===== src/rtl/waveform_meter.sv =====
// waveform_meter: tracks a signed sample stream, detects peaks and valleys with hysteresis and
// reports the peak-to-peak period in clocks plus the last peak/valley amplitudes.
// Optional feature: define WAVEFORM_METER_AMPL_EN to add ampl_o (peak minus last valley).
module waveform_meter #(
  parameter int unsigned DATA_WIDTH = 16,
  parameter int unsigned PER_WIDTH  = 24,
  parameter int unsigned HYST       = 0
) (
  input  logic                         clk,
  input  logic                         rst,
  input  logic signed [DATA_WIDTH-1:0] sample_i,
  input  logic                         sample_valid_i,
  input  logic                         clear_i,
  output logic        [PER_WIDTH-1:0]  period_o,
  output logic signed [DATA_WIDTH-1:0] peak_o,
  output logic signed [DATA_WIDTH-1:0] valley_o,
  output logic                         meas_valid_o,
  output logic                         ovf_o
`ifdef WAVEFORM_METER_AMPL_EN
  ,
  output logic        [DATA_WIDTH:0]   ampl_o
`endif
);

  typedef enum logic [1:0] {StAcquire, StRising, StFalling} state_e;

  // One extra bit keeps sample/extremum differences exact at full scale.
  localparam logic signed [DATA_WIDTH:0]  HystS    = (DATA_WIDTH + 1)'(HYST);
  localparam logic signed [DATA_WIDTH:0]  Zero     = '0;
  localparam logic        [PER_WIDTH-1:0] CntMax   = '1;
  localparam logic        [PER_WIDTH-1:0] CntSatM1 = CntMax - 1'b1;

  state_e                  state_q, state_d;
  logic signed [DATA_WIDTH-1:0] ext_q, ext_d;
  logic signed [DATA_WIDTH-1:0] peak_q, peak_d;
  logic signed [DATA_WIDTH-1:0] valley_q, valley_d;
  logic        [PER_WIDTH-1:0]  cnt_q, cnt_d;
  logic        [PER_WIDTH-1:0]  period_q, period_d;
  logic                         seen_q, seen_d;
  logic                         have_peak_q, have_peak_d;
  logic                         meas_valid_q, meas_valid_d;
  logic                         ovf_q, ovf_d;
`ifdef WAVEFORM_METER_AMPL_EN
  logic        [DATA_WIDTH:0]   ampl_q, ampl_d;
`endif

  logic signed [DATA_WIDTH:0]   samp_x, ext_x, valley_x;
  logic signed [DATA_WIDTH:0]   rise_diff, fall_diff;
  logic                         cnt_full, sat_hit, peak_ev;

  assign samp_x    = {sample_i[DATA_WIDTH-1], sample_i};
  assign ext_x     = {ext_q[DATA_WIDTH-1], ext_q};
  assign valley_x  = {valley_q[DATA_WIDTH-1], valley_q};
  assign rise_diff = samp_x - ext_x;  // sample above extremum
  assign fall_diff = ext_x - samp_x;  // sample below extremum
  assign cnt_full  = (cnt_q == CntMax);
  // Fires once, on the clock where the counter reaches all-ones.
  assign sat_hit   = (cnt_q == CntSatM1);

  // Next-state: extremum tracking FSM, peak/valley events and period counter.
  always_comb begin
    state_d      = state_q;
    ext_d        = ext_q;
    peak_d       = peak_q;
    valley_d     = valley_q;
    period_d     = period_q;
    seen_d       = seen_q;
    have_peak_d  = have_peak_q;
    ovf_d        = ovf_q;
    meas_valid_d = 1'b0;
    peak_ev      = 1'b0;
    cnt_d        = cnt_full ? cnt_q : cnt_q + 1'b1;
`ifdef WAVEFORM_METER_AMPL_EN
    ampl_d       = ampl_q;
`endif

    if (sample_valid_i) begin
      unique case (state_q)
        StAcquire: begin
          if (!seen_q) begin
            seen_d = 1'b1;
            ext_d  = sample_i;
          end else if (rise_diff > HystS) begin
            state_d = StRising;
            ext_d   = sample_i;
          end else if (fall_diff > HystS) begin
            state_d = StFalling;
            ext_d   = sample_i;
          end
        end
        StRising: begin
          if (rise_diff > Zero) begin
            ext_d = sample_i;
          end else if (fall_diff > HystS) begin
            peak_ev = 1'b1;
            state_d = StFalling;
            ext_d   = sample_i;
          end
        end
        StFalling: begin
          if (fall_diff > Zero) begin
            ext_d = sample_i;
          end else if (rise_diff > HystS) begin
            valley_d = ext_q;
            state_d  = StRising;
            ext_d    = sample_i;
          end
        end
        default: state_d = StAcquire;
      endcase
    end

    if (peak_ev) begin
      peak_d      = ext_q;
      cnt_d       = '0;
      have_peak_d = 1'b1;
      // The very first peak only starts the period measurement.
      if (have_peak_q) begin
        period_d     = cnt_q + 1'b1;
        meas_valid_d = 1'b1;
        ovf_d        = 1'b0;
`ifdef WAVEFORM_METER_AMPL_EN
        ampl_d       = ext_x - valley_x;
`endif
      end
    end else if (sat_hit) begin
      // No peak within the counter range: restart acquisition, keep last results.
      ovf_d       = 1'b1;
      state_d     = StAcquire;
      seen_d      = 1'b0;
      have_peak_d = 1'b0;
      valley_d    = valley_q;
    end
  end

  // State register with synchronous reset; clear_i behaves exactly like rst.
  always_ff @(posedge clk) begin
    if (rst || clear_i) begin
      state_q      <= StAcquire;
      ext_q        <= '0;
      peak_q       <= '0;
      valley_q     <= '0;
      cnt_q        <= '0;
      period_q     <= '0;
      seen_q       <= 1'b0;
      have_peak_q  <= 1'b0;
      meas_valid_q <= 1'b0;
      ovf_q        <= 1'b0;
`ifdef WAVEFORM_METER_AMPL_EN
      ampl_q       <= '0;
`endif
    end else begin
      state_q      <= state_d;
      ext_q        <= ext_d;
      peak_q       <= peak_d;
      valley_q     <= valley_d;
      cnt_q        <= cnt_d;
      period_q     <= period_d;
      seen_q       <= seen_d;
      have_peak_q  <= have_peak_d;
      meas_valid_q <= meas_valid_d;
      ovf_q        <= ovf_d;
`ifdef WAVEFORM_METER_AMPL_EN
      ampl_q       <= ampl_d;
`endif
    end
  end

  assign period_o     = period_q;
  assign peak_o       = peak_q;
  assign valley_o     = valley_q;
  assign meas_valid_o = meas_valid_q;
  assign ovf_o        = ovf_q;
`ifdef WAVEFORM_METER_AMPL_EN
  assign ampl_o       = ampl_q;
`endif

endmodule


===== config.mk =====
export PLATFORM = ihp-sg13g2
export DESIGN_NAME = waveform_meter
export DESIGN_NICKNAME = d
export VERILOG_FILES = /design/src/rtl/waveform_meter.sv
export SDC_FILE = /design/constraint.sdc
export NUM_CORES = 1
export LEC_CHECK = 0
export BUFFER_PORTS_ARGS = -buffer_cell sg13g2_buf_2
export CORE_MARGIN = 22
export CORE_UTILIZATION = 37
export CTS_BUF_LIST = sg13g2_buf_8
export DETAILED_ROUTE_END_ITERATION = 8
export GPL_TIMING_DRIVEN = 1
export PLACE_DENSITY_LB_ADDON = 0.25
export REMOVE_ABC_BUFFERS = 1
export SETUP_SLACK_MARGIN = 0.4
export SYNTH_ARGS = -nofsm -noshare
export SYNTH_HDL_FRONTEND = slang
export SYNTH_SLANG_ARGS = --single-unit

===== constraint.sdc =====
create_clock -name clk -period 2.13 [get_ports clk]
set_clock_uncertainty 0.1 [all_clocks]
set_input_delay 0.213 -clock clk [delete_from_list [all_inputs] [get_ports clk]]
set_output_delay 0.213 -clock clk [all_outputs]
set_load 0.03 [all_outputs]

==> flow_metrics.tcl, run 1 <==
set metrics [dict create \
    rsz0062_at_grt "true" \
    fin_nets 853 \
    clk_transition_reported_paths_ns 0.03 \
    status "finished, violations left" \
    drt_iter0_markers 161 \
    syn_area_sq_um 9900 \
    wl_per_cell_um 22.8 \
    hpwl_um 15400 \
    grt_pass1_wl_um 29900 \
    grt_overflow 0 \
    start_kind "flip-flop" \
    finalHoldViolCount 0 \
    yosysSeqAreaShare 0.504 \
    crit_path_end_kind "flip-flop" \
    start_util 0.373 \
    htree_levels 4 \
    dieHeight_um 208 \
    drc 0 \
    cts_tree "done" \
    synthToLayoutAreaGrowth_pct 24.6 \
    cts_buffers 17 \
    cp_data_required_time_ns 2.14 \
    path_class "reg2reg" \
    cp.arrival_ns 2.14 \
    finalCritPeriodShare 0.998 \
    hold_class "in2reg" \
    max_freq_mhz 470 \
    ys_seq_elements 102 \
    powerDensity_nw_per_um2 318 \
    r2r_end "valley_o[4]$_SDFFE_PP0P_" \
    insertion_delay_ns 0.24 \
    yosysWarnings 1 \
    path_max_fanout 8 \
    metal3_usage 0.0939 \
    leakage_nw 937 \
    gp_congestion 0.497 \
    yosysUniqueCellTypes 33 \
    crit_family "compound AO/OA/AOI/OAI gates" \
    grt_start_max_net_pins 17 \
    peakVddDrop_mv 4.45 \
    antenna_found_initial 0 \
    grt_pass1_vias 4628 \
    firstDrtPassIters 4 \
    max_cap_violations 0 \
    netlist_instances 583 \
    dpl_cell_area_sq_um 11600 \
    worstMarginPinSlew_ns 0.325 \
    crit_path_max_incr_delay_ns 0.20 \
    worst_hold_slack_ns 0.0836 \
    syn_area_per_cell_sq_um 17.0 \
    final_area_sq_um 12300 \
    busiest_layer "Metal2" \
    hold_buffers 0 \
    n_fill_cell 1628 \
    clockBufferDepth 2 \
    reg2reg_depth 14 \
    slew_headroom 0.870 \
    hp-start "sample_valid_i" \
    port_buffers 77 \
    drv_fanout 1 \
    ant_nets 0 \
    holdPathStages 2 \
    rows 43 \
    slowest_stage "dfrbpq_2" \
    crit_buf_inv 4 \
    use_metal4 0.00104 \
    violations "max-fanout violations" \
    hold_end "state_q[0]$_SDFF_PP0_" \
    grtUsagemetal2 0.156 \
    die-area_sq_um 43100 \
    r2r_slack_ns 0.004 \
    yosys_most_used_dff "dfrbpq_1" \
    diodes 0 \
    nWellTaps 0 \
    wl_um 19200 \
    grt_usage 0.0609 \
    path_cells "xnor2_1 -> and3_1 -> a221oi_1 -> buf_2 -> buf_1 -> o21ai_1 -> a21o_1 -> and4_1 -> and4_1 -> a221oi_1 -> o21ai_1 -> buf_2 -> buf_8 -> mux2_1" \
    period_minus_slack_ns 2.13 \
    fp.dieW_um 208 \
    clockRootBuffer "buf_8" \
    setup_violations 0 \
    vias_per_cell 5.31 \
    clkSinkCount 102 \
    core_area_sq_um 26500 \
    drive_gt1_frac 0.164 \
    io_pins 78 \
    vias 4464 \
    maxSlewViolCount 0 \
    regToRegStartpoint "ext_q[3]$_SDFFE_PP0P_" \
]
## what timing repair did
| action | in CTS | in global routing |
|---|---|---|
| setup endpoints to repair | 102 | 102 |
| pin swaps | 11 | 12 |
| gates resized for setup | 16 | 11 |
| setup buffers | 10 | 6 |
## where the power goes
part / switching (mW) / total (mW) / internal [mW]
sequential: 0.0108 / 2.62 / 2.61
clock: 0.485 / 1.08 / 0.596
combinational: 0.126 / 0.229 / 0.103
total: 0.622 / 3.93 / 3.31
## cell usage in the layout, fill, tap and decap left out, types with 4 or more instances in the layout
master	n
xnor2_1	18
nand4_1	13
o21ai_1	42
buf_8	31
a21o_1	6
nor2_1	30
nand3_1	15
a21oi_1	50
dfrbpq_1	100
tiehi	102
nand2_1	73
mux2_1	34
inv_1	21
nor3_1	6
nand2b_1	21
buf_2	89
buf_4	8
a221oi_1	7
nor2b_1	18
nand2_2	4
xor2_1	20
and2_1	48
buf_1	60
## registers in the layout, indices dropped and copies added (netlist names)
| register | flops |
|---|---|
| have_peak_q | 1 |
| peak_o | 16 |
| valley_o | 16 |
| period_o | 24 |
| ovf_o | 1 |
| ext_q | 16 |
| state_q | 2 |
| cnt_q | 24 |
| seen_q | 1 |
| meas_valid_o | 1 |
## worst register-to-register path: cells and delay by family, from the launching register on
| kind | cells | stage delay, ns |
|---|---|---|
| AOI/OAI and AO/OA | 5 | 0.54 |
| xor gates and xnor gates | 1 | 0.10 |
| muxes | 1 | 0.16 |
| DFF | 1 | 0.20 |
| buffers and inverters | 4 | 0.46 |
| and+or+nand+nor | 3 | 0.46 |
## final cells by class
| class | instances | area [sq um] | share of cell area |
|---|---|---|---|
| Clock inverter | 10 | 54.4 | 0.00441 |
| Clock buffer | 17 | 401 | 0.0325 |
| Sequential cell | 102 | 5000 | 0.405 |
| Tie cell | 102 | 740 | 0.0600 |
| Timing Repair Buffer | 171 | 1690 | 0.137 |
| Inverter | 11 | 59.9 | 0.00485 |
| Multi-Input combinational cell | 428 | 4390 | 0.356 |
## synth_stat cells, types with 3 or more instances
library cell | count | area [sq um]
a21o_1 | 6 | 76.2
nor2b_1 | 18 | 163
nor3_1 | 7 | 63.5
nand2_1 | 73 | 530
nor2_1 | 30 | 218
inv_1 | 11 | 59.9
a21oi_1 | 50 | 454
and2_1 | 48 | 435
xor2_1 | 20 | 290
buf_2 | 5 | 45.4
and4_1 | 3 | 43.5
mux2_1 | 34 | 617
xnor2_1 | 18 | 261
o21ai_1 | 42 | 381
nand4_1 | 13 | 142
a221oi_1 | 7 | 102
buf_1 | 23 | 167
nand2b_1 | 21 | 191
nand2_2 | 4 | 43.5
nand3b_1 | 3 | 38.1
buf_8 | 6 | 142
or2_1 | 3 | 27.2
nand3_1 | 15 | 136
buf_4 | 7 | 102
dfrbpq_1 | 102 | 5000
and3_1 | 4 | 50.8
## how the worst max path moves through the flow
stage / startpoint / endpoint / slack (ns) / cells after the start
after CTS: ext_q[3]$_SDFFE_PP0P_ / valley_o[4]$_SDFFE_PP0P_ / -0.03 / 14
after floorplan: sample_i[3] / period_o[0]$_SDFFE_PP0P_ / -0.90 / 9
after detailed placement: sample_i[3] / valley_o[4]$_SDFFE_PP0P_ / -0.19 / 13
after global routing: ext_q[3]$_SDFFE_PP0P_ / valley_o[11]$_SDFFE_PP0P_ / -0.13 / 14
after global placement: sample_i[3] / valley_o[4]$_SDFFE_PP0P_ / -0.15 / 13
final: ext_q[3]$_SDFFE_PP0P_ / valley_o[4]$_SDFFE_PP0P_ / 0.004 / 14
## cells by family (layout without fill, tap and decap cells)
logic type / count (synthesis) / count (layout) / share of synthesized area
compound gates: 108 / 108 / 0.106
xor+xnor: 38 / 38 / 0.0557
buf+inv: 52 / 209 / 0.0520
flops: 102 / 102 / 0.504
mux: 34 / 34 / 0.0623
other cells: 1 / 102 / 0.000733
simple gates: 248 / 248 / 0.219
## metal layers
metal	share of wire	wire length, um	up-vias
Metal4	0.017	333	0
Metal3	0.41	7960	58
Metal2	0.57	10900	1954
Metal1	-	-	2452
Metal5	0	0	-
## per-stage QoR
| step | util | setup WS, ns | power, mW | cells | TNS [ns] |
|---|---|---|---|---|---|
| CTS | 0.461 | -0.0270 | 3.96 | 835 | -0.221 |
| detailed placement | 0.438 | -0.193 | 2.86 | 798 | -7.41 |
| floorplan | - | -0.904 | 2.77 | 643 | -48.90 |
| finish | 0.465 | 0.00417 | 3.93 | 841 | 0 |
| global placement | 0.438 | -0.151 | 2.85 | 798 | -5.33 |
| global route | 0.465 | -0.131 | 4.05 | 841 | -5.50 |
No activity file was read; power rests on OpenSTA's default activity.
==> run 2: changes to the inputs <==
- CORE_UTILIZATION: 37 -> 45
==> flow_metrics.tcl, run 2 (synthesis results as in run 1) <==
set metrics [dict create \
    synthToLayoutAreaGrowth_pct 29.8 \
    p_int_mw 3.31 \
    hold_class "in2reg" \
    grt_usage 0.0722 \
    status "finished, violations left" \
    port_buffers 77 \
    cp.arrival_ns 2.20 \
    clk_transition_reported_paths_ns 0.03 \
    crit_path_end_kind "flip-flop" \
    slew_headroom 0.864 \
    worstMarginPinSlew_ns 0.342 \
    period_minus_slack_ns 2.18 \
    io_pins 78 \
    cp_data_required_time_ns 2.15 \
    slowest_stage "dfrbpq_2" \
    finalCritPeriodShare 1.02 \
    rsz0062_at_grt "true" \
    setup_ws_ns -0.0511 \
    antenna_found_initial 0 \
    start_kind "flip-flop" \
    insertion_delay_ns 0.24 \
    peakVddDrop_mv 3.96 \
    finalHoldViolCount 0 \
    die-area_sq_um 37000 \
    crit_buf_inv 4 \
    max_freq_mhz 458 \
    path_max_fanout 6 \
    firstDrtPassIters 4 \
    grt_overflow 0 \
    wl_per_cell_um 23.3 \
    crit_family "buffers and inverters" \
    clockRootBuffer "buf_8" \
    combPwrFrac 0.062 \
    leakage_nw 632 \
    drc 0 \
    path_cells "xnor2_1 -> and3_1 -> a221oi_1 -> buf_2 -> o21ai_1 -> buf_1 -> a221oi_1 -> buf_2 -> xor2_1 -> mux2_1 -> nand4_1 -> and3_2 -> buf_8 -> mux2_1" \
    max_cap_violations 0 \
    drt_iter0_markers 231 \
    setup_tns_ns -0.986 \
    drv_fanout 1 \
    powerDensity_nw_per_um2 306 \
    clockBufferDepth 2 \
    n_fill_cell 1175 \
    vias_per_cell 5.36 \
    cts_buffers 17 \
    placedCellCount 790 \
    cts_tree "done" \
    seq_power_share 0.666 \
    final_cell_mix "tiehi (102), dfrbpq_1 (99), buf_2 (87), buf_1 (53), and2_1 (48)" \
    nWellTaps 0 \
    vias 4475 \
    wl_um 19500 \
    ant_nets 0 \
    final_common_cell "tiehi" \
    swShare 0.157 \
    clkSinkCount 102 \
    core_area_sq_um 21800 \
    p_total_mw 3.93 \
    crit_path_max_incr_delay_ns 0.20 \
    fin_nets 847 \
    grt_pass1_wl_um 30100 \
    hpwl_um 15100 \
    fin_cells 835 \
    grt_pass1_vias 4658 \
    gp_congestion 0.504 \
    maxSlewViolCount 0 \
    setup_violations 32 \
    start_util 0.454 \
    path_class "reg2reg" \
    p_sw_mw 0.618 \
    dieHeight_um 192 \
    r2r_slack_ns -0.05 \
    violations "max-fanout violations, negative setup slack" \
    drive_gt1_frac 0.265 \
    htree_levels 4 \
    fp.dieW_um 192 \
    diodes 0 \
    rows 39 \
    grt_start_max_net_pins 17 \
    p_clk_frac 0.272 \
]
run 2: cell count changes in the layout (fill, tap and decap cells not counted), moves of 5 or more:
cell     previous run  this run
a21oi_2             1        40
nor2_2              0         5
buf_8              31        37
a21oi_1            50        11
nand2_2             4        40
buf_4               8         1
nand2_1            73        37
nor2_1             30        25
buf_1              60        53
run 2: power groups by stage:
stage	sequential [mW]	clock (mW)	combinational [mW]
finish	2.62	1.07	0.243
global route	2.62	1.17	0.266
CTS	2.62	1.10	0.228
detailed placement	2.64	0	0.209
global placement	2.64	0	0.205
floorplan	2.64	0	0.130
run 2: final cells by class:
type	instances	area [sq um]	share of cell area
multi-input cells	428	4750	0.370
flip-flops and latches	102	5000	0.389
clock inverters	10	54.4	0.00423
inverters	11	65.3	0.00508
tie cells	102	740	0.0576
clock buffers	17	401	0.0312
repair buffers	165	1840	0.143
run 2: timing repair:
item,CTS,global route
setup buffers,14,4
resized for setup,82,43
hold buffers,0,0
pin swaps,66,30
endpoints found under the setup margin,102,102
run 2: worst reg2reg max path, stage by stage (launching register included):
cell	delay, ns
dfrbpq_2	0.20
xnor2_1	0.10
and3_1	0.09
a221oi_1	0.16
buf_2	0.15
o21ai_1	0.10
buf_1	0.09
a221oi_1	0.19
buf_2	0.14
xor2_1	0.11
mux2_1	0.10
nand4_1	0.11
and3_2	0.17
buf_8	0.10
mux2_1	0.14
run 2: metal layers:
| metal | GRT usage | up-vias | routed length, um |
|---|---|---|---|
| Metal5 | 0 | - | 39 |
| Metal3 | 0.107 | 87 | 7840 |
| Metal1 | - | 2433 | - |
| Metal2 | 0.192 | 1949 | 11200 |
| Metal4 | 0 | 6 | 449 |
run 2: path summary, 6_finish.rpt:
path,startpoint,cells after the start,to
min reg2reg,period_o[9]$_SDFFE_PP0P_,2,period_o[9]$_SDFFE_PP0P_
min,sample_valid_i,2,state_q[0]$_SDFF_PP0_
max,ext_q[3]$_SDFFE_PP0P_,14,ext_q[11]$_SDFFE_PP0P_
max reg2reg,ext_q[3]$_SDFFE_PP0P_,14,ext_q[11]$_SDFFE_PP0P_
run 2: metrics by stage:
stage                     worst slack, ns  utilization  hold WS [ns]  area (sq um)
after floorplan                    -0.904            -         0.182         10200
after global placement             -0.169        0.530         0.172         11600
after detailed placement           -0.175        0.530         0.179         11600
after CTS                         -0.0377        0.576        0.0586         12500
after global routing               -0.199        0.590        0.0462         12900
final                             -0.0511        0.590        0.0810         12900
==> run 3: changes to the inputs <==
- CORE_UTILIZATION: 45 -> 42
==> flow_metrics.tcl, run 3 (synthesis results as in run 1) <==
set metrics [dict create \
    insertion_delay_ns 0.24 \
    worstMarginPinSlew_ns 0.445 \
    metal4_length_um 436 \
    cts_tree "done" \
    drc 0 \
    worst_hold_slack_ns 0.0855 \
    powerDensity_nw_per_um2 309 \
    start_util 0.428 \
    nWellTaps 0 \
    cts_buffers 17 \
    dieHeight_um 198 \
    maxSlewViolCount 0 \
    violations "max-fanout violations" \
    cp_data_required_time_ns 2.13 \
    cp.arrival_ns 2.09 \
    clockRootBuffer "buf_8" \
    crit_path_end_kind "flip-flop" \
    final_common_cell "tiehi" \
    wl_metal3_um 8710 \
    path_class "reg2reg" \
    finalCritPeriodShare 0.982 \
    grt_usage 0.0691 \
    max_freq_mhz 478 \
    path_max_fanout 8 \
    final_cell_mix "tiehi (102), dfrbpq_1 (98), buf_2 (91), nand2_1 (55), buf_1 (53)" \
    fin_cells 839 \
    grt_pass1_wl_um 30800 \
    firstDrtPassIters 4 \
    hold_buffers 0 \
    antenna_found_initial 0 \
    core_area_sq_um 23200 \
    grt_overflow 0 \
    period_minus_slack_ns 2.09 \
    drt_iter0_markers 195 \
    ff_latch_area_sq_um 5000 \
    rsz0062_at_grt "true" \
    peakVddDrop_mv 3.25 \
    r2r_slack_ns 0.04 \
    gp_congestion 0.523 \
    n_fill_cell 1268 \
    diodes 0 \
    setup_violations 0 \
    fin_nets 851 \
    drv_fanout 1 \
    setup_ws_ns 0.0391 \
    htree_levels 4 \
    rows 40 \
    fp.dieW_um 198 \
    placedCellCount 790 \
    pre_cts_ws_ns -0.208 \
    wl_metal2_um 10700 \
    multiInputGateArea_sq_um 4660 \
    finalHoldViolCount 0 \
    top_layer_used "Metal4" \
    clockBufferDepth 2 \
    die-area_sq_um 39000 \
    clk_transition_reported_paths_ns 0.04 \
    max_cap_violations 0 \
    drive_gt1_frac 0.241 \
    dpl_cell_area_sq_um 11600 \
    status "finished, violations left" \
    grt_start_max_net_pins 17 \
    final_area_sq_um 12700 \
    vias_per_cell 5.37 \
    wl_um 19900 \
    hpwl_um 15500 \
    grt_pass1_vias 4743 \
    leakage_nw 727 \
    synthToLayoutAreaGrowth_pct 28.5 \
    slew_headroom 0.822 \
    setup_tns_ns 0 \
    start_kind "flip-flop" \
    clkSinkCount 102 \
    ant_nets 0 \
    wl_per_cell_um 23.7 \
    io_pins 78 \
    vias 4507 \
    hold_class "in2reg" \
    port_buffers 77 \
]
run 3: cell count changes in the layout (fill, tap and decap cells not counted), moves of 2 or more:
cell,change
a21oi_1,+3
a21oi_2,-3
buf_16,-2
buf_2,+4
buf_4,+3
nand2_1,+18
nand2_2,-18
nor2_1,+2
nor2_2,-2
run 3: stage by stage:
stage / power [mW] / util
final: 3.94 / 0.550
after CTS: 3.97 / 0.546
after global routing: 4.06 / 0.550
after detailed placement: 2.86 / 0.501
after global placement: 2.85 / 0.500
after floorplan: 2.77 / -
run 3: path summary, 6_finish.rpt:
path | startpoint | to | depth (start not counted)
setup / recovery | ext_q[1]$_SDFFE_PP0P_ | period_o[15]$_SDFFE_PP0P_ | 12
hold / removal | sample_valid_i | state_q[0]$_SDFF_PP0_ | 2
setup reg to reg | ext_q[1]$_SDFFE_PP0P_ | period_o[15]$_SDFFE_PP0P_ | 12
hold reg to reg | period_o[5]$_SDFFE_PP0P_ | period_o[5]$_SDFFE_PP0P_ | 2
run 3: area by class of cell:
cell class,count,area share
Multi-Input combinational cell,428,0.366
Tie cell,102,0.0581
Clock inverter,10,0.00428
Inverter,11,0.00470
Timing Repair Buffer,169,0.142
Sequential cell,102,0.393
Clock buffer,17,0.0315
run 3: where the power goes:
group	internal [mW]	switching, mW
sequential	2.61	0.0115
clock	0.596	0.484
combinational	0.103	0.136
total	3.31	0.631
run 3: critical path, cell delays in order, from the launching register on:
cell and delay, ns:
dfrbpq_1 0.19, nand2b_1 0.09, nand3b_1 0.09, a221oi_1 0.20, o21ai_1 0.17, a221oi_1 0.20
buf_2 0.15, a21oi_2 0.08, nor4_2 0.19, nand3_1 0.18, buf_8 0.15, buf_16 0.08
o21ai_1 0.09
run 3: what timing repair did:
item / in CTS / in global routing
pin swaps: 48 / 16
resized for setup: 77 / 17
cloned: 0 / 0
setup endpoints to repair: 102 / 102
setup buffers: 20 / 2
run 3: layer usage:
metal   global-route usage  up-vias
Metal1                   -     2459
Metal4                   0        0
Metal5                   0        -
Metal2               0.172     1963
Metal3               0.111       85
